This run uses the ASAP7 PDK with modified .lib files. The gates' delay, capacitance and power values were changed, so the results differ from those of the original ASAP7. The other PDK files (.lef, .gds, wire RC) are unchanged.

$ cat config.mk
export PLATFORM = asap7
export DESIGN_NAME = occupancy_timeout_multi
export DESIGN_NICKNAME = d
export VERILOG_FILES = /design/src/rtl/occupancy_pkg.sv /design/src/rtl/zone_timer.sv /design/src/rtl/occupancy_timeout_multi.sv
export SDC_FILE = /design/constraint.sdc
export NUM_CORES = 1
export LEC_CHECK = 0
export ABC_CLOCK_PERIOD_IN_PS = 400
export BUFFER_PORTS_ARGS = -buffer_cell BUFx2_ASAP7_75t_R
export CAP_MARGIN = 30
export CORE_MARGIN = 1
export CORE_UTILIZATION = 55
export CORNER = TC
export CTS_CLUSTER_DIAMETER = 40
export CTS_CLUSTER_SIZE = 30
export DETAILED_ROUTE_END_ITERATION = 12
export PLACE_DENSITY = 0.78
export RECOVER_POWER = 100
export SYNTH_ARGS = -nofsm -noshare
export SYNTH_HDL_FRONTEND = slang
export SYNTH_SLANG_ARGS = --single-unit
export TC_NLDM_LIB_FILES = /design/modified/asap7sc7p5t_AO_RVT_TT_nldm_211120.lib /design/modified/asap7sc7p5t_INVBUF_RVT_TT_nldm_220122.lib /design/modified/asap7sc7p5t_OA_RVT_TT_nldm_211120.lib /design/modified/asap7sc7p5t_SIMPLE_RVT_TT_nldm_211120.lib /design/modified/asap7sc7p5t_SEQ_RVT_TT_nldm_220123.lib
$ cat constraint.sdc
# times in ps, capacitances in fF
create_clock -name clk -period 400 [get_ports clk]
set_clock_uncertainty 20 [all_clocks]
set_input_delay 40 -clock clk [delete_from_list [all_inputs] [get_ports clk]]
set_output_delay 40 -clock clk [all_outputs]
set_load 5 [all_outputs]
$ cat src/rtl/occupancy_pkg.sv
// Shared types and default timing for the multi-zone occupancy absence timer.
package occupancy_pkg;

  typedef enum logic [1:0] {
    INICIAL  = 2'd0,
    CONTANDO = 2'd1,
    WARN     = 2'd2,
    EXPIRE   = 2'd3
  } zone_state_t;

  localparam int DEFAULT_N_ZONES   = 4;
  localparam int DEFAULT_TIMEOUT_T = 30000;
  localparam int DEFAULT_WARN_T    = 5000;
  localparam int DEFAULT_CNT_W     = 16;

endpackage

$ cat src/rtl/zone_timer.sv
// One zone's absence timer: counts while enabled and idle, warns, then pulses shutdown.
module zone_timer
  import occupancy_pkg::*;
#(
  parameter int TIMEOUT_T = DEFAULT_TIMEOUT_T,
  parameter int WARN_T    = DEFAULT_WARN_T,
  parameter int CNT_W     = DEFAULT_CNT_W
) (
  input  logic clk,
  input  logic rst,
  input  logic enable_i,
  input  logic infravermelho_i,
  output logic c_o,
  output logic warn_o,
  output logic active_o
);

  if (!((2 ** CNT_W) > TIMEOUT_T)) begin : g_cnt_w_check
    $error("zone_timer: CNT_W too narrow to hold TIMEOUT_T");
  end
  if (!(WARN_T >= 0 && WARN_T < TIMEOUT_T && TIMEOUT_T >= 2)) begin : g_timing_check
    $error("zone_timer: need 0 <= WARN_T < TIMEOUT_T and TIMEOUT_T >= 2");
  end

  localparam logic [CNT_W-1:0] WARN_START = CNT_W'(TIMEOUT_T - WARN_T - 1);
  localparam logic [CNT_W-1:0] LAST_CNT   = CNT_W'(TIMEOUT_T - 1);
  localparam logic [CNT_W-1:0] ONE        = CNT_W'(1);

  zone_state_t      state_q, state_d;
  logic [CNT_W-1:0] tc_q, tc_d;
  logic             abort;

  always_ff @(posedge clk or posedge rst) begin
    if (rst) begin
      state_q <= INICIAL;
      tc_q    <= '0;
    end else begin
      state_q <= state_d;
      tc_q    <= tc_d;
    end
  end

  // Presence or disable always wins over the terminal count.
  assign abort = infravermelho_i | ~enable_i;

  always_comb begin
    state_d = state_q;
    tc_d    = tc_q;
    case (state_q)
      INICIAL: begin
        tc_d = '0;
        if (enable_i && !infravermelho_i) state_d = CONTANDO;
      end
      CONTANDO: begin
        if (abort) begin
          state_d = INICIAL;
          tc_d    = '0;
        end else if (tc_q == WARN_START) begin
          if (WARN_T > 0) begin
            state_d = WARN;
            tc_d    = tc_q + ONE;
          end else begin
            state_d = EXPIRE;
            tc_d    = '0;
          end
        end else begin
          tc_d = tc_q + ONE;
        end
      end
      WARN: begin
        if (abort) begin
          state_d = INICIAL;
          tc_d    = '0;
        end else if (tc_q == LAST_CNT) begin
          state_d = EXPIRE;
          tc_d    = '0;
        end else begin
          tc_d = tc_q + ONE;
        end
      end
      EXPIRE: begin
        state_d = INICIAL;
        tc_d    = '0;
      end
      default: begin
        state_d = INICIAL;
        tc_d    = '0;
      end
    endcase
  end

  assign c_o      = (state_q == EXPIRE);
  assign warn_o   = (state_q == WARN);
  assign active_o = (state_q == CONTANDO) || (state_q == WARN);

endmodule

$ cat src/rtl/occupancy_timeout_multi.sv
// N independent zone absence timers plus aggregate shutdown and active-count status.
module occupancy_timeout_multi
  import occupancy_pkg::*;
#(
  parameter int N_ZONES   = DEFAULT_N_ZONES,
  parameter int TIMEOUT_T = DEFAULT_TIMEOUT_T,
  parameter int WARN_T    = DEFAULT_WARN_T,
  parameter int CNT_W     = DEFAULT_CNT_W,
  localparam int NA_W     = $clog2(N_ZONES + 1)
) (
  input  logic               clk,
  input  logic               rst,
  input  logic [N_ZONES-1:0] enable,
  input  logic [N_ZONES-1:0] infravermelho,
  output logic [N_ZONES-1:0] C,
  output logic [N_ZONES-1:0] warn,
  output logic [N_ZONES-1:0] active,
  output logic               any_shutdown,
  output logic [NA_W-1:0]    n_active
);

  for (genvar gi = 0; gi < N_ZONES; gi++) begin : g_zone
    zone_timer #(
      .TIMEOUT_T(TIMEOUT_T),
      .WARN_T   (WARN_T),
      .CNT_W    (CNT_W)
    ) u_zone (
      .clk            (clk),
      .rst            (rst),
      .enable_i       (enable[gi]),
      .infravermelho_i(infravermelho[gi]),
      .c_o            (C[gi]),
      .warn_o         (warn[gi]),
      .active_o       (active[gi])
    );
  end

  assign any_shutdown = |C;

  always_comb begin
    n_active = '0;
    for (int i = 0; i < N_ZONES; i++) begin
      n_active = n_active + NA_W'(active[i]);
    end
  end

endmodule

$ cat asap7_excerpts/config.mk
# Excerpt of asap7/config.mk
# A value set with ?= is a default, which the design's own settings replace.
export DONT_USE_CELLS          = *x1p*_ASAP7* *xp*_ASAP7*
export DONT_USE_CELLS          += SDF* ICG*
export IO_PLACER_H             ?= M4
export IO_PLACER_V             ?= M5
export MIN_ROUTING_LAYER       ?= M2
export MIN_CLK_ROUTING_LAYER   ?= M4
export MAX_ROUTING_LAYER       ?= M7
$ cat asap7_excerpts/tech.lef
# Excerpt of asap7/lef/asap7_tech_1x_201209.lef
LAYER M2
  TYPE ROUTING ;
  DIRECTION HORIZONTAL ;
  WIDTH 0.018 ;
  PITCH 0.045 0.036 ;
END M2
LAYER M3
  TYPE ROUTING ;
  DIRECTION VERTICAL ;
  PITCH 0.036 ;
  WIDTH 0.018 ;
END M3
LAYER M4
  TYPE ROUTING ;
  DIRECTION HORIZONTAL ;
  PITCH 0.048 ;
  WIDTH 0.024 ;
END M4
LAYER M5
  TYPE ROUTING ;
  DIRECTION VERTICAL ;
  PITCH 0.048 ;
  WIDTH 0.024 ;
END M5
LAYER M6
  TYPE ROUTING ;
  DIRECTION HORIZONTAL ;
  PITCH 0.064 ;
  WIDTH 0.032 ;
END M6
LAYER M7
  TYPE ROUTING ;
  DIRECTION VERTICAL ;
  PITCH 0.064 ;
  WIDTH 0.032 ;
  TYPE ROUTING ;
  DIRECTION VERTICAL ;
END M7
# Excerpt of asap7/lef/asap7sc7p5t_28_R_1x_220121a.lef
SITE asap7sc7p5t
  CLASS CORE ;
  SIZE 0.054 BY 0.270 ;
END asap7sc7p5t
$ cat asap7_excerpts/setRC.tcl
# Excerpt of asap7/setRC.tcl
# Resistance in kohm and capacitance in fF, per um of wire. Final timing uses extracted values instead.
set_layer_rc -layer M2 -resistance 4.62311E-02 -capacitance 1.84542E-01
set_layer_rc -layer M3 -resistance 3.63251E-02 -capacitance 1.53955E-01
set_layer_rc -layer M4 -resistance 2.03083E-02 -capacitance 1.89434E-01
set_layer_rc -layer M5 -resistance 1.93005E-02 -capacitance 1.71593E-01
set_layer_rc -layer M6 -resistance 1.18619E-02 -capacitance 1.76146E-01
set_layer_rc -layer M7 -resistance 1.25311E-02 -capacitance 1.47030E-01
set_wire_rc -signal -resistance 3.23151E-02 -capacitance 1.73323E-01
set_wire_rc -clock -resistance 5.13971E-02 -capacitance 1.44549E-01
$ cat asap7_excerpts/modified/cells.lib
/* Modified .lib (not the original ASAP7 values) */
/* Excerpt of the modified library that the flow read. It holds, for a selection of cell families,
   the type with the most instances after synthesis of the first run. Some cells of the worst setup
   path after layout of the first run are included. Some of that path's arcs have their delay table,
   with only the index points near the path's slews and loads. Where several tables fit an arc's
   edges, the slowest sets its delay; tables that set no delay on this path are left out. Further
   tables are examples, with their first few index points only. Units and nominal conditions, the
   same in each file, are given once. Other cells, attributes and tables are omitted. */
/* /design/modified/asap7sc7p5t_AO_RVT_TT_nldm_211120.lib (modified) */
library (asap7sc7p5t_AO_RVT_TT_nldm_211120) {
  delay_model : table_lookup;
  capacitive_load_unit (1,ff);
  leakage_power_unit : "1pW";
  time_unit : "1ps";
  voltage_unit : "1V";
  input_threshold_pct_fall : 50;
  input_threshold_pct_rise : 50;
  nom_voltage : 0.7;
  output_threshold_pct_fall : 50;
  output_threshold_pct_rise : 50;
  slew_lower_threshold_pct_fall : 10;
  slew_lower_threshold_pct_rise : 10;
  slew_upper_threshold_pct_fall : 90;
  slew_upper_threshold_pct_rise : 90;
  lu_table_template (delay_template_7x7_x1) {
    variable_1 : input_net_transition;
    variable_2 : total_output_net_capacitance;
  }
  cell (AO21x1_ASAP7_75t_R) {
    area : 0.08748;
    leakage_power () {
      value : 86.1464;
    }
    pin (Y) {
      direction : output;
      function : "(A1 * A2) + (B)";
      timing () {
        related_pin : "A1";
        timing_sense : positive_unate;
        timing_type : combinational;
        cell_rise (delay_template_7x7_x1) {
          index_1 ("5, 10, 20");
          index_2 ("0.72, 1.44, 2.88");
          values ( \
            "21.0356, 25.1644, 32.6668", \
            "22.4334, 26.5601, 34.0556", \
            "25.0009, 29.132, 36.6427" \
          );
        }
      }
    }
    pin (A1) {
      direction : input;
      capacitance : 0.539344;
    }
    pin (A2) {
      direction : input;
      capacitance : 0.552919;
    }
    pin (B) {
      direction : input;
      capacitance : 0.553615;
    }
  }
}
/* /design/modified/asap7sc7p5t_INVBUF_RVT_TT_nldm_220122.lib (modified) */
library (asap7sc7p5t_INVBUF_RVT_TT_nldm_211120) {
  lu_table_template (delay_template_7x7_x1) {
    variable_1 : input_net_transition;
    variable_2 : total_output_net_capacitance;
  }
  cell (BUFx2_ASAP7_75t_R) {
    area : 0.0729;
    leakage_power () {
      value : 58.6632;
    }
    pin (Y) {
      direction : output;
      function : "A";
    }
    pin (A) {
      direction : input;
      capacitance : 0.448794;
    }
  }
  cell (BUFx6f_ASAP7_75t_R) {
    area : 0.1458;
    pin (Y) {
      direction : output;
      function : "A";
      timing () {
        related_pin : "A";
        timing_sense : positive_unate;
        timing_type : combinational;
        cell_fall (delay_template_7x7_x1) {
          index_1 ("10, 20");
          index_2 ("2.88, 5.76");
          values ( \
            "14.6792, 16.547", \
            "17.6461, 19.4875" \
          );
        }
      }
    }
    pin (A) {
      direction : input;
      capacitance : 1.01041;
    }
  }
  cell (INVx1_ASAP7_75t_R) {
    area : 0.04374;
    leakage_power () {
      value : 32.7416;
    }
    pin (Y) {
      direction : output;
      function : "!A";
    }
    pin (A) {
      direction : input;
      capacitance : 0.644725;
    }
  }
  cell (INVx2_ASAP7_75t_R) {
    area : 0.05832;
    pin (Y) {
      direction : output;
      function : "!A";
      timing () {
        related_pin : "A";
        timing_sense : negative_unate;
        timing_type : combinational;
        cell_rise (delay_template_7x7_x1) {
          index_1 ("5, 10, 20");
          index_2 ("2.88, 5.76");
          values ( \
            "9.60303, 15.5088", \
            "11.4111, 17.2796", \
            "15.1156, 21.1961" \
          );
        }
      }
    }
    pin (A) {
      direction : input;
      capacitance : 1.24052;
    }
  }
}
/* /design/modified/asap7sc7p5t_OA_RVT_TT_nldm_211120.lib (modified) */
library (asap7sc7p5t_OA_RVT_TT_nldm_211120) {
  lu_table_template (delay_template_7x7_x1) {
    variable_1 : input_net_transition;
    variable_2 : total_output_net_capacitance;
  }
  cell (OAI21x1_ASAP7_75t_R) {
    area : 0.11664;
    leakage_power () {
      value : 64.4391;
    }
    pin (Y) {
      direction : output;
      function : "(!A1 * !A2) + (!B)";
      timing () {
        related_pin : "A1";
        timing_sense : negative_unate;
        timing_type : combinational;
        cell_rise (delay_template_7x7_x1) {
          index_1 ("5, 10, 20");
          index_2 ("0.72, 1.44");
          values ( \
            "8.88518, 11.336", \
            "10.1898, 12.6652", \
            "12.8959, 15.4998" \
          );
        }
      }
    }
    pin (A1) {
      direction : input;
      capacitance : 1.24589;
    }
    pin (A2) {
      direction : input;
      capacitance : 1.0668;
    }
    pin (B) {
      direction : input;
      capacitance : 1.40077;
    }
  }
}
/* /design/modified/asap7sc7p5t_SIMPLE_RVT_TT_nldm_211120.lib (modified) */
library (asap7sc7p5t_SIMPLE_RVT_TT_nldm_211120) {
  lu_table_template (delay_template_7x7_x1) {
    variable_1 : input_net_transition;
    variable_2 : total_output_net_capacitance;
  }
  power_lut_template (power_template_7x7_x1) {
    variable_1 : input_transition_time;
    variable_2 : total_output_net_capacitance;
  }
  cell (AND3x1_ASAP7_75t_R) {
    area : 0.08748;
    leakage_power () {
      value : 50.38;
    }
    pin (Y) {
      direction : output;
      function : "(A * B * C)";
      timing () {
        related_pin : "A";
        timing_sense : positive_unate;
        timing_type : combinational;
        cell_rise (delay_template_7x7_x1) {
          index_1 ("5, 10, 20");
          index_2 ("0.72, 1.44");
          values ( \
            "23.2174, 27.2267", \
            "24.5909, 28.6504", \
            "27.629, 31.5718" \
          );
        }
      }
      internal_power () {
        related_pin : "C";
        rise_power (power_template_7x7_x1) {
          index_1 ("5, 10");
          index_2 ("0.72, 1.44");
          values ( \
            "0.0961498, 0.100344", \
            "0.092988, 0.09699" \
          );
        }
      }
    }
    pin (A) {
      direction : input;
      capacitance : 0.483599;
    }
    pin (B) {
      direction : input;
      capacitance : 0.453472;
    }
    pin (C) {
      direction : input;
      capacitance : 0.452878;
    }
  }
  cell (FAx1_ASAP7_75t_R) {
    area : 0.20412;
    leakage_power () {
      value : 123.07;
    }
    pin (CON) {
      direction : output;
      function : "(!A * !B) + (!A * !CI) + (!B * !CI)";
    }
    pin (SN) {
      direction : output;
      function : "(A * B * !CI) + (A * !B * CI) + (!A * B * CI) + (!A * !B * !CI)";
      timing () {
        related_pin : "CI";
        timing_sense : non_unate;
        timing_type : combinational;
        cell_fall (delay_template_7x7_x1) {
          index_1 ("20, 40, 80");
          index_2 ("0.72, 1.44");
          values ( \
            "47.0571, 62.9026", \
            "54.4006, 70.0991", \
            "65.7518, 83.4118" \
          );
        }
      }
    }
    pin (A) {
      direction : input;
      capacitance : 1.62599;
    }
    pin (B) {
      direction : input;
      capacitance : 1.77707;
    }
    pin (CI) {
      direction : input;
      capacitance : 1.33007;
    }
  }
  cell (NAND2x1_ASAP7_75t_R) {
    area : 0.08748;
    leakage_power () {
      value : 42.8807;
    }
    pin (Y) {
      direction : output;
      function : "(!A) + (!B)";
      timing () {
        related_pin : "A";
        timing_sense : negative_unate;
        timing_type : combinational;
        cell_rise (delay_template_7x7_x1) {
          index_1 ("5, 10, 20");
          index_2 ("0.72, 1.44");
          values ( \
            "13.4902, 17.3437", \
            "15.7203, 19.7002", \
            "20.4759, 24.3809" \
          );
        }
      }
      internal_power () {
        related_pin : "B";
        rise_power (power_template_7x7_x1) {
          index_1 ("5, 10, 20");
          index_2 ("0.72, 1.44");
          values ( \
            "0.263697, 0.274187", \
            "0.253323, 0.261542", \
            "0.243061, 0.249314" \
          );
        }
      }
    }
    pin (A) {
      direction : input;
      capacitance : 0.980281;
    }
    pin (B) {
      direction : input;
      capacitance : 0.980428;
    }
  }
  cell (NOR2x1_ASAP7_75t_R) {
    area : 0.08748;
    leakage_power () {
      value : 48.4171;
    }
    pin (Y) {
      direction : output;
      function : "(!A * !B)";
    }
    pin (A) {
      direction : input;
      capacitance : 1.0314;
    }
    pin (B) {
      direction : input;
      capacitance : 1.0477;
    }
  }
  cell (NOR2x2_ASAP7_75t_R) {
    area : 0.1458;
    pin (Y) {
      direction : output;
      function : "(!A * !B)";
      timing () {
        related_pin : "B";
        timing_sense : negative_unate;
        timing_type : combinational;
        cell_fall (delay_template_7x7_x1) {
          index_1 ("5, 10, 20");
          index_2 ("1.44, 2.88");
          values ( \
            "7.88166, 10.4174", \
            "9.54103, 12.0948", \
            "12.276, 15.5428" \
          );
        }
      }
    }
    pin (A) {
      direction : input;
      capacitance : 1.98871;
    }
    pin (B) {
      direction : input;
      capacitance : 2.11235;
    }
  }
  cell (OR3x1_ASAP7_75t_R) {
    area : 0.08748;
    pin (Y) {
      direction : output;
      function : "(A) + (B) + (C)";
      timing () {
        related_pin : "C";
        timing_sense : positive_unate;
        timing_type : combinational;
        cell_fall (delay_template_7x7_x1) {
          index_1 ("40, 80");
          index_2 ("0.72, 1.44");
          values ( \
            "38.3354, 42.3254", \
            "44.1441, 48.3035" \
          );
        }
      }
    }
    pin (A) {
      direction : input;
      capacitance : 0.467292;
    }
    pin (B) {
      direction : input;
      capacitance : 0.436919;
    }
    pin (C) {
      direction : input;
      capacitance : 0.437145;
    }
  }
  cell (OR4x1_ASAP7_75t_R) {
    area : 0.10206;
    leakage_power () {
      value : 41.7486;
    }
    pin (Y) {
      direction : output;
      function : "(A) + (B) + (C) + (D)";
    }
    pin (A) {
      direction : input;
      capacitance : 0.470978;
    }
    pin (B) {
      direction : input;
      capacitance : 0.435965;
    }
    pin (C) {
      direction : input;
      capacitance : 0.432744;
    }
    pin (D) {
      direction : input;
      capacitance : 0.448113;
    }
  }
  cell (TIEHIx1_ASAP7_75t_R) {
    area : 0.04374;
    leakage_power () {
      value : 0.394575;
    }
    pin (H) {
      direction : output;
      function : "1";
    }
  }
  cell (XOR2x2_ASAP7_75t_R) {
    area : 0.16038;
    leakage_power () {
      value : 167.506;
    }
    pin (Y) {
      direction : output;
      function : "(A * !B) + (!A * B)";
      timing () {
        related_pin : "A";
        timing_sense : negative_unate;
        timing_type : combinational;
        when : "B";
        cell_rise (delay_template_7x7_x1) {
          index_1 ("40, 80");
          index_2 ("1.44, 2.88");
          values ( \
            "56.1732, 61.2297", \
            "66.1233, 71.1534" \
          );
        }
      }
    }
    pin (A) {
      direction : input;
      capacitance : 0.79192;
    }
    pin (B) {
      direction : input;
      capacitance : 0.835947;
    }
  }
}
/* /design/modified/asap7sc7p5t_SEQ_RVT_TT_nldm_220123.lib (modified) */
library (asap7sc7p5t_SEQ_RVT_TT_nldm_220123) {
  lu_table_template (delay_template_7x7) {
    variable_1 : input_net_transition;
    variable_2 : total_output_net_capacitance;
  }
  power_lut_template (passive_power_template_7x1) {
    variable_1 : input_transition_time;
  }
  cell (DFFASRHQNx1_ASAP7_75t_R) {
    area : 0.37908;
    leakage_power () {
      value : 227.958;
    }
    pin (QN) {
      direction : output;
      function : "IQN";
      timing () {
        related_pin : "CLK";
        timing_sense : non_unate;
        timing_type : rising_edge;
        cell_fall (delay_template_7x7) {
          index_1 ("10, 20, 40");
          index_2 ("0.72, 1.44, 2.88, 5.76");
          values ( \
            "70.7764, 78.4138, 90.3185, 107.911", \
            "75.1746, 82.8141, 94.7211, 112.316", \
            "82.5866, 90.2353, 102.146, 119.746" \
          );
        }
      }
    }
    pin (CLK) {
      direction : input;
      capacitance : 0.467528;
      internal_power () {
        when : "(!D * !RESETN * !SETN * !QN)";
        rise_power (passive_power_template_7x1) {
          index_1 ("5, 10");
          values ( \
            "0.229632, 0.227133" \
          );
        }
      }
    }
    pin (D) {
      direction : input;
      capacitance : 0.567296;
    }
    pin (RESETN) {
      direction : input;
      capacitance : 0.747188;
    }
    pin (SETN) {
      direction : input;
      capacitance : 1.09024;
    }
    ff (IQN,IQNN) {
      clear : "!SETN";
      clocked_on : "CLK";
      next_state : "!D";
      preset : "!RESETN";
    }
  }
}
(results with the modified .lib)
Use of the excerpt's cells after synthesis of the first run
Cells by type: DFFASRHQNx1 (count 72, area of all instances 27.294 µm²); AND3x1 (count 52, area of all instances 4.549 µm²); NAND2x1 (count 48, area of all instances 4.199 µm²); INVx1 (count 41, area of all instances 1.793 µm²); OR4x1 (count 21, area of all instances 2.143 µm²); OR3x1 (count 21, area of all instances 1.837 µm²); BUFx2 (count 21, area of all instances 1.531 µm²); OAI21x1 (count 13, area of all instances 1.516 µm²); XOR2x2 (count 12, area of all instances 1.925 µm²); NOR2x1 (count 10, area of all instances 0.875 µm²); AO21x1 (count 6, area of all instances 0.525 µm²); FAx1 (count 1, area of all instances 0.204 µm²); TIEHIx1 (count 1, area of all instances 0.044 µm²); other types (15) (count 85, area of all instances 9.010 µm²); total (count 404, area of all instances 57.445 µm²).

Slew, load and delay along the final worst setup path of the first run
Extracted parasitics: loads include the wires, and delays are computed at the effective capacitance, not at the whole load.

Path kind: register -> output. Clock arrival at the launching flip-flop: 51.8 ps.

Arc by arc: DFFASRHQNx1 (arc CLK -> QN, transitions rise -> fall, input wire delay 0.0 ps, input transition 30.5 ps, fanout 2, output load 1.89 fF, arc delay 90.3 ps); XOR2x2 (arc A -> Y, transitions fall -> rise, input wire delay 0.3 ps, input transition 41.5 ps, fanout 3, output load 2.58 fF, arc delay 60.4 ps); FAx1 (arc CI -> SN, transitions rise -> fall, input wire delay 0.3 ps, input transition 23.8 ps, fanout 2, output load 1.13 fF, arc delay 57.4 ps); OR3x1 (arc C -> Y, transitions fall -> fall, input wire delay 0.0 ps, input transition 44.1 ps, fanout 1, output load 1.27 fF, arc delay 41.9 ps); INVx2 (arc A -> Y, transitions fall -> rise, input wire delay 0.0 ps, input transition 17.7 ps, fanout 2, output load 2.88 fF, arc delay 14.2 ps); NOR2x2 (arc B -> Y, transitions rise -> fall, input wire delay 0.2 ps, input transition 17.2 ps, fanout 1, output load 1.11 fF, arc delay 10.8 ps); BUFx6f (arc A -> Y, transitions fall -> fall, input wire delay 0.1 ps, input transition 10.8 ps, fanout 1, output load 5.25 fF, arc delay 16.2 ps).

Arrival time: 344.5 ps. Data required time: 340.0 ps. Slack: -4.5 ps.

(results with the modified .lib)
==> metrics, run 1 <==
Leak=28.14 nW; dpl cell area=66.37 µm²; Slew HR=0.5349; Worst EP arrival=345 ps; kind of critical path=reg -> out; synthesized flop and latch total=72; Port Buf Inserts=25; Required @ worst endpoint=340 ps; final RePlAce weighted congestion=0.5562; antenna-violating nets left=0; Detailed Place HPWL=699.3 µm; vias in the first global route=3821; starting density of the core=0.5664; Setup TNS Final=-9.997 ps; sequential fraction of the synthesis area=0.4751; Slew Viols, Final=0; share of cells above drive strength 1=0.2989; clock latency on the worst-skew pair=53 ps; most frequent cells in the layout=DFFASRHQNx1, TIEHIx1, BUFx2, AND3x1, NAND2x1; status=finished with violations; violated checks=negative setup slack; fillers=532; die area=149.3 µm²; max-cap violation count=0; Tcrit/Tclk final=1.011; Root Driver=BUFx2; via count=4054; Power, Total=0.4070 mW; Routed WL per cell=1.529 µm; clk sink count=72; unrepaired setup endpoints after global routing=yes; drt first pass iters=3; Power Density=5882 mW/mm²; first-pass GRT wire length=1669 µm; vias per inst=6.476; Critical Path End Type=output port; Synth warnings=1; I/O pins=26; fmax=2472 MHz; RR Startpoint=g_zone[3].u_zone.tc_q[4]; Cell Rows=37; clock input transition at the sequential cells of the worst setup and hold paths=30 ps; die width=12.22 µm; Peak supply drop=8868 µV; Post-Syn Instances=404; final setup fails=3; Syn Area/Cell=0.1422 µm²; DRT iter0 DRCs=79; CTS tree=done; Final Hold Viols=0; Ant. Diodes=0; CP Launch Type=flip-flop; Max Root-Sink Buffers=2; Fin Hold WS=3.633 ps; predominant post-synthesis flop cell=DFFASRHQNx1; CORE AREA=101.4 µm²; CP max FO=3; Final nets=558; top cell type by total area after synthesis=DFFASRHQNx1; Overflow after GRT=0; TritonCTS buffer count=9; Syn-to-layout area delta=20.43%; Synth cell types=28; path category of the worst min-delay check=in -> reg; Crit. Startpoint=g_zone[3].u_zone.state_q[0]; Area contributors post-synth=DFFASRHQNx1, AND3x1, NAND2x1; cell count after placement=588; FF/Latch Area=27.29 µm²; Final Cell Area=69.18 µm²; fin crit period=404.5 ps; DIE HEIGHT=12.22 µm; hold path startpoint=enable[2]; Synth top area share=0.4751; multi-input logic area=26.58 µm²; fin cells=626; Cell Area, Synth=57.45 µm²; largest net degree at the start of global routing=39; Least-Margin Pin Slew=148.8 ps; GR Util All Layers=0.08431; WL final=957 µm; Post-synth ARST share=1.000; Remaining DRCs=0; H-tree level count=3; Final Worst Setup Slack=-4.529 ps
## layout make-up
class	instances	share of cell area
Sequential cell	72	0.3945
Multi-Input combinational cell	266	0.3842
Timing Repair Buffer	85	0.09779
Tie cell	72	0.04552
Tap cell	74	0.03119
Inverter	41	0.02634
Clock buffer	12	0.01581
Clock inverter	4	0.004636
## registers in the layout, summed over array words and instances, names as in the netlist
signal and count:
g_zone.u_zone.state_q 8, g_zone.u_zone.tc_q 64
## cell families after synthesis
| family | synth area share |
|---|---|
| compound gates | 0.05914 |
| xor+xnor | 0.04772 |
| fa+ha+maj | 0.003553 |
| buf+inv | 0.06244 |
| flops | 0.4751 |
| other cells | 0.0007614 |
| simple gates | 0.3513 |
## synth_stat cells (all sizes together), types with 5 or more instances
library cell and number:
AND2 25, AND3 52, AND4 9, AND5 5, AO21 6, BUF 24, DFFASRHQN 72, INV 41
NAND2 48, NOR2 10, OA21 5, OAI21 13, OR2 14, OR3 21, OR4 21, OR5 11
XNOR2 5, XOR2 12
## worst max-delay path: stages, from the launching register on
cell         delay (ps)
DFFASRHQNx1          90
XOR2x2               60
FAx1                 57
OR3x1                42
INVx2                14
NOR2x2               11
BUFx6f               16
## worst paths after layout
kind | endpoint | slack [ps] | cells past startpoint
max in group asynchronous | g_zone[2].u_zone.state_q[1] | 221 | 6
min in group asynchronous | g_zone[1].u_zone.tc_q[2] | 14 | 5
hold reg to reg | g_zone[3].u_zone.tc_q[14] | 68 | 2
setup / recovery | n_active[1] | -5 | 6
setup reg to reg | g_zone[3].u_zone.tc_q[15] | 14 | 5
hold / removal | g_zone[2].u_zone.state_q[1] | 4 | 4
## through the flow
| stage | setup slack (ps) | utilization |
|---|---|---|
| after floorplan | 0.4210 | - |
| after global placement | 27.45 | 0.6512 |
| after detailed placement | 22.21 | 0.6544 |
| after CTS | -6.314 | 0.6863 |
| after global routing | -20.72 | 0.6821 |
| final | -4.529 | 0.6821 |
## power by group
group	internal (mW)	switching, mW
sequential	0.109	0.00543
clock	0.0583	0.0775
combinational	0.0795	0.0770
## metal layers
layer  GRT usage  wire (µm)  part of all wire
M2        0.1935        348              0.36
M3        0.1724        492              0.51
M4       0.02138         95             0.099
M5       0.02681         20             0.021
M6             0          0                 0
M7             0          0                 0
## what timing repair did
| action | 4_1_cts | 5_1_grt |
|---|---|---|
| endpoints found under the hold margin | 41 | 0 |
| pin swaps | 5 | 0 |
| hold buffers | 18 | 0 |
| gates resized for setup | 6 | 0 |
| gates cloned | 0 | 0 |
| setup buffers | 4 | 0 |
| endpoints found under the setup margin | 3 | 3 |
Note: power is estimated with default switching activity, not from simulation.
==> inputs of run 2 (changes only) <==
--- a/config.mk
+++ b/config.mk
@@ -6,7 +6,7 @@
 export NUM_CORES = 1
 export LEC_CHECK = 0
 export ABC_CLOCK_PERIOD_IN_PS = 400
-export BUFFER_PORTS_ARGS = -buffer_cell BUFx2_ASAP7_75t_R
+export BUFFER_PORTS_ARGS = -buffer_cell BUFx3_ASAP7_75t_R
 export CAP_MARGIN = 30
 export CORE_MARGIN = 1
 export CORE_UTILIZATION = 55
@@ -16,6 +16,7 @@
 export DETAILED_ROUTE_END_ITERATION = 12
 export PLACE_DENSITY = 0.78
 export RECOVER_POWER = 100
+export SETUP_SLACK_MARGIN = 10.0
 export SYNTH_ARGS = -nofsm -noshare
 export SYNTH_HDL_FRONTEND = slang
 export SYNTH_SLANG_ARGS = --single-unit
(results with the modified .lib)
==> metrics, run 2 (synthesized netlist as in run 1, its figures left out) <==
clock input transition at the sequential cells of the worst setup and hold paths=28 ps (-2 ps); max reg flops=64 (unchanged); Worst EP arrival=343 ps (about the same); Final nets=566 (+1.4%); clk sink count=72 (unchanged); sequential share of power=0.280 (-0.002); Syn-to-layout area delta=22.08%; CP Launch Type=flip-flop; Routed WL per cell=1.552 µm (+1.5%); final setup fails=2 (-1); unrepaired setup endpoints after global routing=yes; Root Driver=BUFx2; I/O pins=26 (unchanged); Detail Route M4 WL=72 µm (-24%); Power, Total=0.4100 mW (+0.75%); Detailed Place HPWL=694.2 µm (-0.73%); GR Util All Layers=0.08325 (-0.001053); DRT iter0 DRCs=89 (+13%); Tcrit/Tclk final=1.009 (-0.002818); fin crit period=403.4 ps (-1.127 ps); fmax=2479 MHz (+0.28%); H-tree level count=3 (unchanged); Setup TNS Final=-5.355 ps (+4.643 ps); Layout Utilization=0.6915 (+0.009344); Critical Path End Type=output port; Slew Viols, Final=0 (unchanged); Port Buf Inserts=25 (unchanged); via count=4155 (+2.5%); final RePlAce weighted congestion=0.5284 (-5.0%); top flop regs=g_zone.u_zone.tc_q: 64 flops, g_zone.u_zone.state_q: 8 flops; clock latency on the worst-skew pair=50 ps (-3 ps); Slew HR=0.3367 (-0.1982); Largest Register=g_zone.u_zone.tc_q; Fin Hold WS=3.277 ps (-0.3563 ps); vias in the first global route=3889 (+1.8%); DIE HEIGHT=12.22 µm (unchanged); internal power=0.2526 mW (+2.3%); antenna-violating nets left=0 (unchanged); Required @ worst endpoint=340 ps (about the same); max-cap violation count=0 (unchanged); top routing layer in use=M6; share of cells above drive strength 1=0.3071 (+0.008230); net switching power figure=0.1574 mW (-1.6%); WL final=984 µm (+2.8%); Ant. Diodes=0 (unchanged); vias per inst=6.554 (+1.2%); Overflow after GRT=0 (unchanged); fillers=520 (-2.3%); Logic pwr share=0.407 (+0.022); Peak supply drop=7379 µV (-17%); die width=12.22 µm (unchanged); most frequent cells in the layout=DFFASRHQNx1, TIEHIx1, BUFx3, AND3x1, NAND2x1; Least-Margin Pin Slew=212.2 ps (+63.41 ps); CORE AREA=101.4 µm² (unchanged); violated checks=negative setup slack; Cell Rows=37 (unchanged); starting density of the core=0.5664 (unchanged); Final Hold Viols=0 (unchanged); Final Worst Setup Slack=-3.402 ps (+1.127 ps); largest net degree at the start of global routing=49 (+26%); die area=149.3 µm² (unchanged); drt first pass iters=3 (unchanged); CP max FO=2 (-1); Clock Power Share=0.313 (-0.021); first-pass GRT wire length=1674 µm (+0.30%); Power Density=5846 mW/mm² (-0.61%); CTS tree=done; path category of the worst min-delay check=in -> reg; sw frac=0.3838 (-0.009167); Leak=29.14 nW (+3.6%); TritonCTS buffer count=9 (unchanged); status=finished with violations; M3 WL=528 µm (+7.3%); Max Root-Sink Buffers=2 (unchanged); Remaining DRCs=0 (unchanged); M2 Wirelength=363 µm (+4.3%); kind of critical path=reg -> out
## run 2: metal layers
metal | GRT usage | vias up
M7 | 0 | -
M6 | 0 | 0
M5 | 0.02239 | 2
M4 | 0.01497 | 19
M3 | 0.1788 | 205
M2 | 0.1897 | 2335
M1 | - | 1594
## run 2: through the flow
| stage | area [µm²] | setup slack (ps) | std cells |
|---|---|---|---|
| floorplan | 60.62 | 6.133 | 475 |
| global placement | 66.48 | 26.33 | 587 |
| detailed placement | 66.48 | 22.95 | 587 |
| CTS | 69.91 | -2.680 | 629 |
| global route | 70.13 | -18.25 | 634 |
| finish | 70.13 | -3.402 | 634 |
## run 2: final cells by class
class	count	area (µm²)	area share
repair buffers	93	7.829	0.1116
tie cells	72	3.149	0.04491
inverters	41	1.808	0.02578
multi-input cells	266	26.58	0.3790
clock inverters	3	0.2041	0.002911
clock buffers	13	1.108	0.01580
well taps	74	2.158	0.03077
flip-flops and latches	72	27.29	0.3892
## run 2: worst paths after layout
check | slack [ps] | endpoint | cells past startpoint | startpoint
worst max-delay path | -3 | n_active[1] | 6 | g_zone[0].u_zone.state_q[1]
worst min-delay path | 3 | g_zone[1].u_zone.state_q[1] | 4 | enable[1]
worst max register to register | 24 | g_zone[3].u_zone.tc_q[15] | 5 | g_zone[3].u_zone.tc_q[1]
worst min register to register | 69 | g_zone[1].u_zone.tc_q[14] | 2 | g_zone[1].u_zone.tc_q[14]
max in group asynchronous | 160 | g_zone[3].u_zone.tc_q[8] | 6 | rst
min in group asynchronous | 38 | g_zone[1].u_zone.tc_q[9] | 5 | rst
## run 2: repair_timing
action,4_1_cts,5_1_grt
gates resized for setup,3,0
pin swaps,5,2
setup buffers,7,4
endpoints found under the setup margin,3,5
hold buffers,19,1
endpoints found under the hold margin,31,1
## run 2: power by group through the flow
| stage | Clock (mW) | Combinational (mW) | Sequential, mW |
|---|---|---|---|
| global placement | 0 | 0.142 | 0.119 |
| CTS | 0.129 | 0.166 | 0.115 |
| detailed placement | 0 | 0.144 | 0.119 |
| finish | 0.128 | 0.167 | 0.115 |
| global route | 0.135 | 0.173 | 0.115 |
| floorplan | 0 | 0.107 | 0.119 |
## run 2: critical path, cell delays in order (launching register included)
cell and delay [ps]:
DFFASRHQNx1 87, XOR2x2 62, FAx1 58, OR3x1 42, INVx2 15, NOR2x2 11
BUFx6f 16
